[src/rtl/fp_unpack_pipe.sv]
// Operand unpacker for the FP adder front end: field split, classification,
// magnitude ordering and exponent difference behind a registered skid buffer.
module fp_unpack_pipe #(
  parameter int unsigned EXP_W   = 8,
  parameter int unsigned MAN_W   = 23,
  parameter bit          SWAP_EN = 1'b1
) (
  input  logic                 clk,
  input  logic                 reset,
  input  logic                 in_valid,
  output logic                 in_ready,
  input  logic [EXP_W+MAN_W:0] a,
  input  logic [EXP_W+MAN_W:0] b,
  output logic                 out_valid,
  input  logic                 out_ready,
  output logic                 sign_a,
  output logic                 sign_b,
  output logic [EXP_W-1:0]     exp_a,
  output logic [EXP_W-1:0]     exp_b,
  output logic [MAN_W:0]       mant_a,
  output logic [MAN_W:0]       mant_b,
  output logic [2:0]           class_a,
  output logic [2:0]           class_b,
  output logic                 swapped,
  output logic [EXP_W-1:0]     exp_diff
);

  localparam int unsigned W  = 1 + EXP_W + MAN_W;
  localparam int unsigned MW = MAN_W + 1;

  localparam logic [2:0] CLS_ZERO = 3'd0;
  localparam logic [2:0] CLS_SUB  = 3'd1;
  localparam logic [2:0] CLS_NORM = 3'd2;
  localparam logic [2:0] CLS_INF  = 3'd3;
  localparam logic [2:0] CLS_NAN  = 3'd4;

  typedef struct packed {
    logic             sign;
    logic [EXP_W-1:0] exp;
    logic [MW-1:0]    mant;
    logic [2:0]       cls;
  } op_t;

  typedef struct packed {
    logic             sign_a;
    logic             sign_b;
    logic [EXP_W-1:0] exp_a;
    logic [EXP_W-1:0] exp_b;
    logic [MW-1:0]    mant_a;
    logic [MW-1:0]    mant_b;
    logic [2:0]       class_a;
    logic [2:0]       class_b;
    logic             swapped;
    logic [EXP_W-1:0] exp_diff;
  } res_t;

  typedef enum logic [1:0] {
    S_EMPTY = 2'd0,
    S_ONE   = 2'd1,
    S_FULL  = 2'd2
  } state_t;

  function automatic logic [2:0] classify(input logic [EXP_W-1:0] e,
                                          input logic [MAN_W-1:0] m);
    if (e == '0) return (m == '0) ? CLS_ZERO : CLS_SUB;
    if (e == '1) return (m == '0) ? CLS_INF : CLS_NAN;
    return CLS_NORM;
  endfunction

  // Zero/subnormal share the minimum effective exponent and carry no hidden bit.
  function automatic op_t unpack_op(input logic [W-1:0] x);
    op_t o;
    o.sign = x[W-1];
    o.cls  = classify(x[W-2:MAN_W], x[MAN_W-1:0]);
    o.exp  = (o.cls == CLS_ZERO || o.cls == CLS_SUB) ? EXP_W'(1) : x[W-2:MAN_W];
    o.mant = {(o.cls >= CLS_NORM), x[MAN_W-1:0]};
    return o;
  endfunction

  state_t state_q;
  res_t   main_q;
  res_t   skid_q;
  logic   in_ready_q;
  logic   out_valid_q;

  logic   swap;
  op_t    op_hi;
  op_t    op_lo;
  res_t   unpk;
  logic   acc;
  logic   take;

  // Sign bit is excluded from the magnitude compare; ties keep input order.
  always_comb begin
    swap  = 1'b0;
    unpk  = '0;
    if (SWAP_EN) swap = (b[W-2:0] > a[W-2:0]);
    op_hi = unpack_op(swap ? b : a);
    op_lo = unpack_op(swap ? a : b);
    unpk.sign_a   = op_hi.sign;
    unpk.sign_b   = op_lo.sign;
    unpk.exp_a    = op_hi.exp;
    unpk.exp_b    = op_lo.exp;
    unpk.mant_a   = op_hi.mant;
    unpk.mant_b   = op_lo.mant;
    unpk.class_a  = op_hi.cls;
    unpk.class_b  = op_lo.cls;
    unpk.swapped  = swap;
    unpk.exp_diff = op_hi.exp - op_lo.exp;
  end

  assign acc  = in_valid && in_ready_q;
  assign take = out_valid_q && out_ready;

  // Skid buffer control: main register feeds the outputs, skid absorbs one stall.
  always_ff @(posedge clk) begin
    if (reset) begin
      state_q     <= S_EMPTY;
      main_q      <= '0;
      skid_q      <= '0;
      in_ready_q  <= 1'b0;
      out_valid_q <= 1'b0;
    end else begin
      unique case (state_q)
        S_EMPTY: begin
          in_ready_q  <= 1'b1;
          out_valid_q <= acc;
          if (acc) begin
            main_q  <= unpk;
            state_q <= S_ONE;
          end
        end
        S_ONE: begin
          if (acc && take) begin
            main_q <= unpk;
          end else if (acc) begin
            skid_q     <= unpk;
            state_q    <= S_FULL;
            in_ready_q <= 1'b0;
          end else if (take) begin
            state_q     <= S_EMPTY;
            out_valid_q <= 1'b0;
          end
        end
        S_FULL: begin
          if (take) begin
            main_q     <= skid_q;
            state_q    <= S_ONE;
            in_ready_q <= 1'b1;
          end
        end
        default: begin
          state_q     <= S_EMPTY;
          in_ready_q  <= 1'b1;
          out_valid_q <= 1'b0;
        end
      endcase
    end
  end

  assign in_ready  = in_ready_q;
  assign out_valid = out_valid_q;
  assign sign_a    = main_q.sign_a;
  assign sign_b    = main_q.sign_b;
  assign exp_a     = main_q.exp_a;
  assign exp_b     = main_q.exp_b;
  assign mant_a    = main_q.mant_a;
  assign mant_b    = main_q.mant_b;
  assign class_a   = main_q.class_a;
  assign class_b   = main_q.class_b;
  assign swapped   = main_q.swapped;
  assign exp_diff  = main_q.exp_diff;

endmodule

[config.mk]
export PLATFORM = ihp-sg13g2
export DESIGN_NAME = fp_unpack_pipe
export DESIGN_NICKNAME = d
export VERILOG_FILES = /design/src/rtl/fp_unpack_pipe.sv
export SDC_FILE = /design/constraint.sdc
export NUM_CORES = 1
export LEC_CHECK = 0
export ABC_AREA = 1
export BUFFER_PORTS_ARGS = -buffer_cell sg13g2_buf_4
export CORE_UTILIZATION = 58
export CTS_CLUSTER_DIAMETER = 40
export DETAILED_ROUTE_END_ITERATION = 8
export GPL_ROUTABILITY_DRIVEN = 0
export PLACE_DENSITY = 0.84
export SLEW_MARGIN = 10
export SYNTH_ARGS = -nofsm -noshare
export SYNTH_HDL_FRONTEND = slang
export SYNTH_SLANG_ARGS = --single-unit
[constraint.sdc]
create_clock -name clk -period 3.5 [get_ports clk]
set_clock_uncertainty 0.05 [all_clocks]
set_input_delay 0.7 -clock clk [delete_from_list [all_inputs] [get_ports clk]]
set_output_delay 0.7 -clock clk [all_outputs]
set_load 0.01 [all_outputs]
==> run summary, run 1 <==
Root Buffer: buf_8
Int Pwr: 4.37 mW
setup TNS: 0 ns
Psw: 1.11 mW
Worst setup EP type: flip-flop
Vias/cell: 5.92
CTS Hold Bufs: 0
most common cell after layout, fill and taps aside: o21ai_1
count of different cell masters after synthesis: 34
CORE AREA: 29100 sq um
f_max: 0.315 GHz
# IOs: 151
status: finished with violations
Sink Count: 166
routed wire length: 40100 microns
Clk Latency, worst-skew pair: 0.37 ns
Compound-Gate Fraction of Synth Area: 27.5%
area post-placement: 20800 sq um
Iteration-0 DRC Markers: 654
Chip Height: 207 microns
final hold vios: 0
Ys Warns: 1
share of cells above drive strength 1: 16.8%
Avg Cell Area, Syn: 14.5 sq um
largest net degree at the start of global routing: 17
drt first pass iters: 5
setup violators final: 0
Hold WS: 0.257 ns
xor/xnor share of the synthesized area: 1.02%
Leakage: 580 nW
global-route wire length before repair: 62700 microns
WP data required: 3.69 ns
pins over their fanout limit: 1
port bufs: 150
CTS Buffer Depth: 3
post-synthesis mux area share: 0%
simple-gate area share of the yosys netlist: 16.6%
TritonCTS Buffers: 49
# diodes: 0
via count: 9463
worst-case vdd ir drop: 4.43 mV
DP HPWL: 32200 microns
sequential share of power: 50.7%
synthesis-to-finish area growth: 30.2%
WP data arrival: 3.37 ns
max cap viols: 0
Die X: 207 microns
sequential share of the synthesized area: 47.5%
Rel. slew slack: 83.6%
CP Class: in -> reg
crit-path max FO: 7
largest family of logic cells by synthesized area: compound AO/OA/AOI/OAI gates
fin crit share: 90.8%
Post-CTS Setup Inserts: 0
Least-Margin Pin Slew: 0.410 ns
Comb pwr share: 12.8%
die area: 42800 sq um
HP Class: reg -> reg
post-CTS sizing: 0
total gr overflow: 0
Clock transition at path regs: 0.03 ns
Final ANT Viol Nets: 0
#FFs+latches synth: 166
Net Sw Frac: 20.2%
Synth Instances: 1185
vias in the first global route: 9437
Setup crit start kind: input port
final net count: 1663
Power Density: 246 nW/um^2
DRC: 0
RSZ-0062 raised after global routing: false
Cell Area, Synth: 17100 sq um
failing checks: max-fanout violations
post-route cell area: 22300 sq um
total global-route track usage: 12.7%
Core Util, Final: 76.5%
tapcell count: 0
Period minus WS final: 3.18 ns
commonest non-fill, non-tap cells in the layout: o21ai_1, a21oi_1, nand2_1, dfrbpq_1, tiehi
Max Slew Vio Count: 0
DR WL/cell: 25.1 microns
Post-synth top flop: dfrbpq_1
Clock Power Share: 36.5%
initial antenna violation count: 0
H-tree depth: 5
row count: 45
CTS tree: built
Initial Util: 58.8%
## sequential cells by signal (all words and copies together), names as in the netlist
signal / count
mant_b: 24
swapped: 1
mant_a: 24
sign_b: 1
sign_a: 1
state_q: 2
skid_q: 81
exp_diff: 8
exp_b: 8
out_valid: 1
in_ready: 1
exp_a: 8
class_a: 3
class_b: 3
## synth_stat cells (4+ instances only)
library cell  number  area share (%)
inv_2              7            0.30
xnor2_1            5            0.42
nor4_1             4            0.25
inv_1             85             2.7
xor2_1             7            0.59
a21o_1            70             5.2
nand2_2           43             2.7
nand4_1           13            0.83
nand2_1          188             8.0
buf_2              4            0.21
dfrbpq_1         166              47
nor2_1            40             1.7
buf_1             69             2.9
a22oi_1           11            0.70
buf_4              9            0.76
nor2_2             6            0.38
nand3_1           29             1.5
a21oi_1          194              10
o21ai_1          211              11
## worst paths after layout
path                                  from           to  slack [ns]  cells after the start
worst min register to register   mant_b[3]    mant_b[3]        0.26                      2
worst min-delay path             mant_b[3]    mant_b[3]        0.26                      2
worst max-delay path                 a[27]  exp_diff[6]        0.32                     26
worst max register to register  state_q[1]  exp_diff[2]        1.42                     10
## worst max-delay path, stage by stage
cell and delay [ns]:
buf_4 0.07, xnor2_1 0.22, and2_1 0.18, nand4_1 0.12, nor3_2 0.16, nand4_1 0.26
nand2_2 0.16, buf_1 0.20, nand2_1 0.08, nand2_1 0.06, nand2_2 0.06, nor2_2 0.08
nand2_2 0.11, nand2_2 0.08, nand2_2 0.07, nand2_2 0.04, nand2_2 0.07, nand2_2 0.04
nand2_2 0.07, nand2_2 0.04, nand2_2 0.08, nand2_2 0.04, nand2_2 0.05, xor2_1 0.12
o21ai_1 0.13, a21oi_1 0.08
## area by class of cell
type                            instances  area [sq um]
Clock inverter                          6          32.7
Tie cell                              166          1200
Sequential cell                       166          8130
Clock buffer                           49          1500
Inverter                               93           524
Timing Repair Buffer                  279          3170
Fill cell                            1299          6850
Multi-Input combinational cell        840          7730
## logic make-up after synthesis
family | Yosys count
flip-flops | 166
XOR/XNOR | 12
AND/OR/NAND/NOR | 340
AO/OA/AOI/OAI | 488
buffers and inverters | 178
other | 1
## metal layers
metal / wire, microns / GRT usage [%]
Metal5: 12 / 0
Metal4: 1890 / 0.375
Metal3: 18500 / 20.8
Metal2: 19700 / 30.7
## power groups by stage
stage          combinational (mW)  clock, mW  sequential, mW
5_1_grt                     0.772       2.09            2.78
3_3_place_gp                0.666          0            2.79
4_1_cts                     0.690       2.00            2.78
6_report                    0.699       2.00            2.77
2_1_floorplan               0.388          0            2.80
3_5_place_dp                0.684          0            2.80
## metrics by stage
stage / setup slack (ns) / total power, mW / instances
after floorplan: 0.735 / 3.19 / 1350
after global placement: 0.0658 / 3.46 / 1544
after detailed placement: 0.0204 / 3.48 / 1544
after CTS: 0.364 / 5.47 / 1599
after global routing: 0.0970 / 5.65 / 1599
final: 0.323 / 5.47 / 1599
(Power assumes the default switching activity.)
==> run 2, diff against run 1 <==
Settings changed: ABC_AREA 1 to unset, CORE_UTILIZATION 58 to 59, PLACE_DENSITY 0.84 to 0.85.
==> run 2 against run 1 <==
Net effect: highest routed layer unchanged; largest power group unchanged; worst hold slack got worse by 0.019 ns; global-route usage increased by 0.40 points; total power decreased by 0.30%; area after synthesis increased by 11%; critical path type unchanged; sequential share of layout area decreased by 2.1 points; routed wire length increased by 13%; the run still ends with max-fanout violations unresolved; combinational power increased by 5.0%; flip-flop and latch count unchanged; critical path depth decreased by 10; largest cell class is now multi-input gates; setup slack improved by 0.18 ns.
==> run summary, run 2 <==
status: finished with violations
failing checks: max-fanout violations
initial antenna violation count: 0 (unchanged)
total global-route track usage: 13.1% (+0.40 points)
drt first pass iters: 5 (unchanged)
HP Start: skid_q[7]
Root Buffer: buf_8
tapcell count: 0 (unchanged)
DR WL Metal4: 3110 microns (+64%)
total gr overflow: 0 (unchanged)
area post-placement: 22100 sq um (+6.6%)
Setup crit start kind: input port
Max Slew Vio Count: 0 (unchanged)
Initial Util: 59.7% (+0.94 points)
Multi-input gate area: 9490 sq um (+23%)
Final ANT Viol Nets: 0 (unchanged)
WHS Endpoint: skid_q[7]
f_max: 0.333 GHz (+5.9%)
WP data required: 3.70 ns (about the same)
Least-Margin Pin Slew: 0.461 ns (+0.0502 ns)
RSZ-0062 raised after global routing: false
Vias/cell: 6.09 (+3.0%)
Fillers: 1474 (+13%)
global-route wire length before repair: 69700 microns (+11%)
H-tree depth: 5 (unchanged)
share of the synthesized area in the top cell type: 42.9% (-4.5 points)
Leakage: 652 nW (+12%)
r2r worst-path depth: 10 (unchanged)
Reg-to-Reg Start: state_q[1]
max cap viols: 0 (unchanged)
pins over their fanout limit: 1 (unchanged)
Largest register FFs: 81 (unchanged)
die area: 45900 sq um (+7.2%)
vias in the first global route: 10192 (+8.0%)
Post-CTS Setup Inserts: 0 (unchanged)
Clk Latency, worst-skew pair: 0.39 ns (+0.02 ns)
FF-to-FF setup slack: 1.48 ns (+0.06 ns)
setup violators final: 0 (unchanged)
Chip Height: 214 microns (+3.5%)
Iteration-0 DRC Markers: 791 (+21%)
Metal3 WL post-DR: 18700 microns (+1.2%)
crit-path max FO: 8 (+1)
CTS Buffer Depth: 3 (unchanged)
row count: 47 (+4.4%)
TritonCTS Buffers: 49 (unchanged)
DRC: 0 (unchanged)
Tot Pwr: 5.46 mW (-0.30%)
Power Density: 231 nW/um^2 (-6.0%)
#FFs+latches synth: 166 (unchanged)
CTS tree: built
CP Class: in -> reg
via count: 10560 (+12%)
Core Util, Final: 74.6% (-1.9 points)
final net count: 1797 (+8.1%)
final hold vios: 0 (unchanged)
setup TNS: 0 ns (unchanged)
count of different cell masters after synthesis: 35 (+2.9%)
sequential share of the synthesized area: 42.9% (-4.5 points)
HP Class: reg -> reg
top post-synthesis cells by count: nor2_1, dfrbpq_1, nor3_1
post-CTS sizing: 0 (unchanged)
r2r endpoint: mant_b[16]
synthesis-to-finish area growth: 24.9%
Clock transition at path regs: 0.03 ns (about the same)
top cell type by total area after synthesis: dfrbpq_1
CORE AREA: 31700 sq um (+8.8%)
most common cell after layout, fill and taps aside: nor2_1
post-route cell area: 23700 sq um (+6.1%)
Period minus WS final: 3.00 ns (-0.176 ns)
DP HPWL: 36000 microns (+12%)
Rel. slew slack: 81.6% (-2.0 points)
main area contributors after synthesis: dfrbpq_1, nor2_1, nor3_1, a21oi_1, mux2_1
most frequent cell after synthesis: nor2_1
Ys Warns: 1 (unchanged)
Post-synth top flop: dfrbpq_1
fin crit share: 85.8% (-5.0 points)
WP data arrival: 3.20 ns (-0.17 ns)
Reg area: 8130 sq um (unchanged)
# IOs: 151 (unchanged)
Avg Cell Area, Syn: 14.0 sq um (-3.3%)
Worst setup EP type: flip-flop
Worst Hold Depth: 2 (unchanged)
DR WL/cell: 26.1 microns (+4.3%)
commonest non-fill, non-tap cells in the layout: nor2_1, dfrbpq_1, tiehi, buf_4, nor3_1
Die X: 214 microns (+3.5%)
worst-case vdd ir drop: 4.38 mV (-1.2%)
share of cells above drive strength 1: 12.5% (-4.3 points)
most flop-heavy register: skid_q
Cell Area, Synth: 18900 sq um (+11%)
largest net degree at the start of global routing: 17 (unchanged)
routed wire length: 45300 microns (+13%)
port bufs: 150 (unchanged)
CTS Hold Bufs: 0 (unchanged)
Sink Count: 166 (unchanged)
Metal2 wire length: 23400 microns (+19%)
# diodes: 0 (unchanged)
Synth Instances: 1355 (+14%)
-- run 2: changes by cell type after synthesis, moves of 16 or more --
cell and change:
a21o_1 -61, a21oi_1 -68, buf_1 +16, buf_2 +16
inv_1 -67, mux2_1 +43, nand2_1 -109, nand2_2 -38
nand2b_1 +35, nor2_1 +320, nor2b_1 +16, nor3_1 +146
o21ai_1 -135
-- run 2: area by class of cell --
| class | count | area share (%) |
|---|---|---|
| tie | 166 | 5.09 |
| timing repair buffer | 285 | 13.5 |
| clock buffer | 49 | 6.36 |
| inverter | 18 | 0.414 |
| sequential | 166 | 34.4 |
| multi-input combinational | 1043 | 40.1 |
| clock inverter | 6 | 0.138 |
-- run 2: worst max-delay path by stage --
stage,start,end,slack (ns)
after detailed placement,a[28],class_a[0],0.24
after global routing,b[25],mant_a[8],0.41
after floorplan,b[18],class_b[0],0.70
after CTS,a[28],class_a[0],0.57
final,a[28],class_a[0],0.50
after global placement,a[28],class_a[0],0.33
-- run 2: kinds of logic (layout without fill, tap and decap cells) --
logic type / Yosys count / count (layout) / synth area share [%]
AND/OR/NAND/NOR: 753 / 753 / 33.0
AO/OA/AOI/OAI: 223 / 223 / 11.2
flip-flops: 166 / 166 / 42.9
buffers and inverters: 145 / 358 / 6.92
multiplexers: 43 / 43 / 4.12
XOR/XNOR: 24 / 24 / 1.84
other: 1 / 166 / 0.0383
-- run 2: through the flow --
| step | instances | setup WS [ns] | hold WS (ns) |
|---|---|---|---|
| 6_report | 1733 | 0.498 | 0.238 |
| 5_1_grt | 1733 | 0.407 | 0.255 |
| 4_1_cts | 1733 | 0.569 | 0.238 |
| 3_5_place_dp | 1678 | 0.241 | 0.232 |
| 3_3_place_gp | 1678 | 0.329 | 0.227 |
| 2_1_floorplan | 1520 | 0.702 | 0.217 |
-- run 2: per-layer routing --
layer | GRT usage (%) | share of wire (%) | vias up
Metal2 | 34.6 | 52 | 4785
Metal1 | - | - | 5281
Metal5 | 0 | 0.12 | -
Metal3 | 18.9 | 41 | 483
Metal4 | 0.713 | 6.9 | 11
-- run 2: critical path: stages --
cell and delay, ns:
buf_4 0.09, xnor2_1 0.18, nand4_1 0.20, or3_2 0.25
nor4_2 0.18, or2_1 0.11, o21ai_1 0.08, buf_1 0.16
buf_1 0.18, o21ai_1 0.18, nand4_1 0.16, or4_1 0.31
mux2_1 0.18, mux2_1 0.11, nand2_2 0.06, a21oi_2 0.08
-- run 2: report_power, final --
group          switching, mW  internal [mW]  total [mW]
Clock                  0.634           1.36        2.00
Combinational          0.432          0.302       0.734
Sequential            0.0347           2.69        2.73
==> run 3, diff against run 2 <==
Settings changed: ABC_CLOCK_PERIOD_IN_PS set to 3500, CORE_ASPECT_RATIO set to 0.75.
==> run 3 against run 2 <==
Net effect: the flow still finishes with violations (max-fanout violations); largest cell class unchanged; worst hold slack gained 0.0071 ns; global-route usage decreased by 0.11 points; cell count increased by 0.29%; via count down 0.25%; register-to-register slack gained 0.09 ns; non-clock buffer count up 5; sequential share of layout area is essentially flat.
==> run summary, run 3 (synthesized netlist as in run 2, its figures left out) <==
status: finished with violations
failing checks: max-fanout violations
share of cells above drive strength 1: 12.5% (+0.022 points)
final net count: 1802 (+0.28%)
global-route wire length before repair: 70500 microns (+1.2%)
total gr overflow: 0 (unchanged)
commonest non-fill, non-tap cells in the layout: nor2_1, dfrbpq_1, tiehi, buf_4, nor3_1
WP data required: 3.69 ns (about the same)
routed wire length: 44900 microns (-0.80%)
DRC: 0 (unchanged)
final hold vios: 0 (unchanged)
Power Density: 231 nW/um^2 (+0.13%)
max cap viols: 0 (unchanged)
CTS Buffer Depth: 3 (unchanged)
Setup WS pre-CTS: 0.284 ns (+0.0428 ns)
TritonCTS Buffers: 49 (unchanged)
Cell Chain, Critical Path: buf_4 > nand2b_1 > o21ai_1 > a221oi_1 > o21ai_1 > a21o_1 > a221oi_1 > buf_1 > buf_1 > nor4_1 > nor4_1 > or3_1 > o21ai_1 > nand2_1 > a221oi_1 > o21ai_1
Hold WS: 0.245 ns (+0.00711 ns)
Final ANT Viol Nets: 0 (unchanged)
# diodes: 0 (unchanged)
via count: 10534 (-0.25%)
slack of the critical path: 0.592 ns (+0.0938 ns)
Least-Margin Pin Slew: 0.404 ns (-0.0565 ns)
largest net degree at the start of global routing: 17 (unchanged)
Max Slew Vio Count: 0 (unchanged)
crit-path max FO: 8 (unchanged)
tapcell count: 0 (unchanged)
Leakage: 624 nW (-4.3%)
Largest register FFs: 81 (unchanged)
port bufs: 150 (unchanged)
DR WL/cell: 25.8 microns (-1.1%)
most flop-heavy register: skid_q
vias in the first global route: 10517 (+3.2%)
Core Util, Final: 75.9% (+1.3 points)
post-CTS sizing: 0 (unchanged)
CORE AREA: 31200 sq um (-1.6%)
H-tree depth: 5 (unchanged)
DP HPWL: 35600 microns (-1.0%)
Root Buffer: buf_8
row count: 40 (-15%)
setup TNS: 0 ns (unchanged)
worst-case vdd ir drop: 5.31 mV (+21%)
Clk Latency, worst-skew pair: 0.37 ns (-0.02 ns)
Tot Pwr: 5.47 mW (+0.21%)
Post-CTS Setup Inserts: 0 (unchanged)
f_max: 0.344 GHz (+3.2%)
HP Class: reg -> reg
Die X: 242 microns (+13%)
WP data arrival: 3.10 ns (-0.10 ns)
total global-route track usage: 13.0% (-0.11 points)
Setup crit start kind: input port
Max stage delay on crit path: 0.27 ns (-0.04 ns)
FF-to-FF setup slack: 1.57 ns (+0.09 ns)
Crit path top cell by count: o21ai_1
Period minus WS final: 2.91 ns (-0.0938 ns)
die area: 46000 sq um (+0.28%)
drt first pass iters: 5 (unchanged)
CTS Hold Bufs: 0 (unchanged)
initial antenna violation count: 0 (unchanged)
Clock transition at path regs: 0.03 ns (about the same)
most common cell after layout, fill and taps aside: nor2_1
fin crit share: 83.1% (-2.7 points)
pins over their fanout limit: 1 (unchanged)
synthesis-to-finish area growth: 25.0% (about the same)
RSZ-0062 raised after global routing: false
Sink Count: 166 (unchanged)
Critical Path Slowest Stage Cell: a221oi_1
Vias/cell: 6.06 (-0.53%)
Worst setup EP type: flip-flop
Rel. slew slack: 83.9% (+2.3 points)
CP Class: in -> reg
Chip Height: 190 microns (-11%)
# IOs: 151 (unchanged)
setup violators final: 0 (unchanged)
Iteration-0 DRC Markers: 754 (-4.7%)
CTS tree: built
Initial Util: 60.7% (+0.99 points)
[run 3: cell count changes in the layout (fill, tap and decap cells not counted)]
| cell | change |
|---|---|
| buf_4 | -1 |
| buf_1 | +4 |
| buf_2 | +3 |
| buf_8 | -1 |
[run 3: critical path: cells and delay by family]
kind	cells	cell delay, ns
compound gates	8	1.17
simple gates	5	0.83
buf+inv	3	0.41
[run 3: cell type report]
| type | instances | area [sq um] |
|---|---|---|
| clock inverters | 6 | 32.7 |
| clock buffers | 49 | 1500 |
| multi-input cells | 1043 | 9490 |
| inverters | 18 | 98.0 |
| repair buffers | 290 | 3210 |
| tie cells | 166 | 1200 |
| flip-flops and latches | 166 | 8130 |
| fillers | 1416 | 7530 |
[run 3: path summary, 6_finish.rpt]
path,end,start,depth (start not counted)
setup / recovery,skid_q[7],a[25],16
hold / removal,exp_b[2],exp_b[2],2
setup reg to reg,mant_a[11],state_q[1],9
hold reg to reg,exp_b[2],exp_b[2],2
[run 3: metal layers]
layer | track usage, % | wire [microns]
Metal4 | 0.00951 | 2160
Metal3 | 21.6 | 21200
Metal2 | 31.3 | 21600
Metal5 | 0 | 10
[run 3: power by group]
group          internal, mW  total [mW]  switching [mW]
Sequential             2.69        2.73          0.0349
Clock                  1.36        2.00           0.644
Combinational         0.298       0.736           0.437
[run 3: stage by stage]
step	instance area, sq um	cells
2_1_floorplan	20100	1520
3_3_place_gp	22100	1683
3_5_place_dp	22100	1683
4_1_cts	23700	1738
5_1_grt	23700	1738
6_report	23700	1738
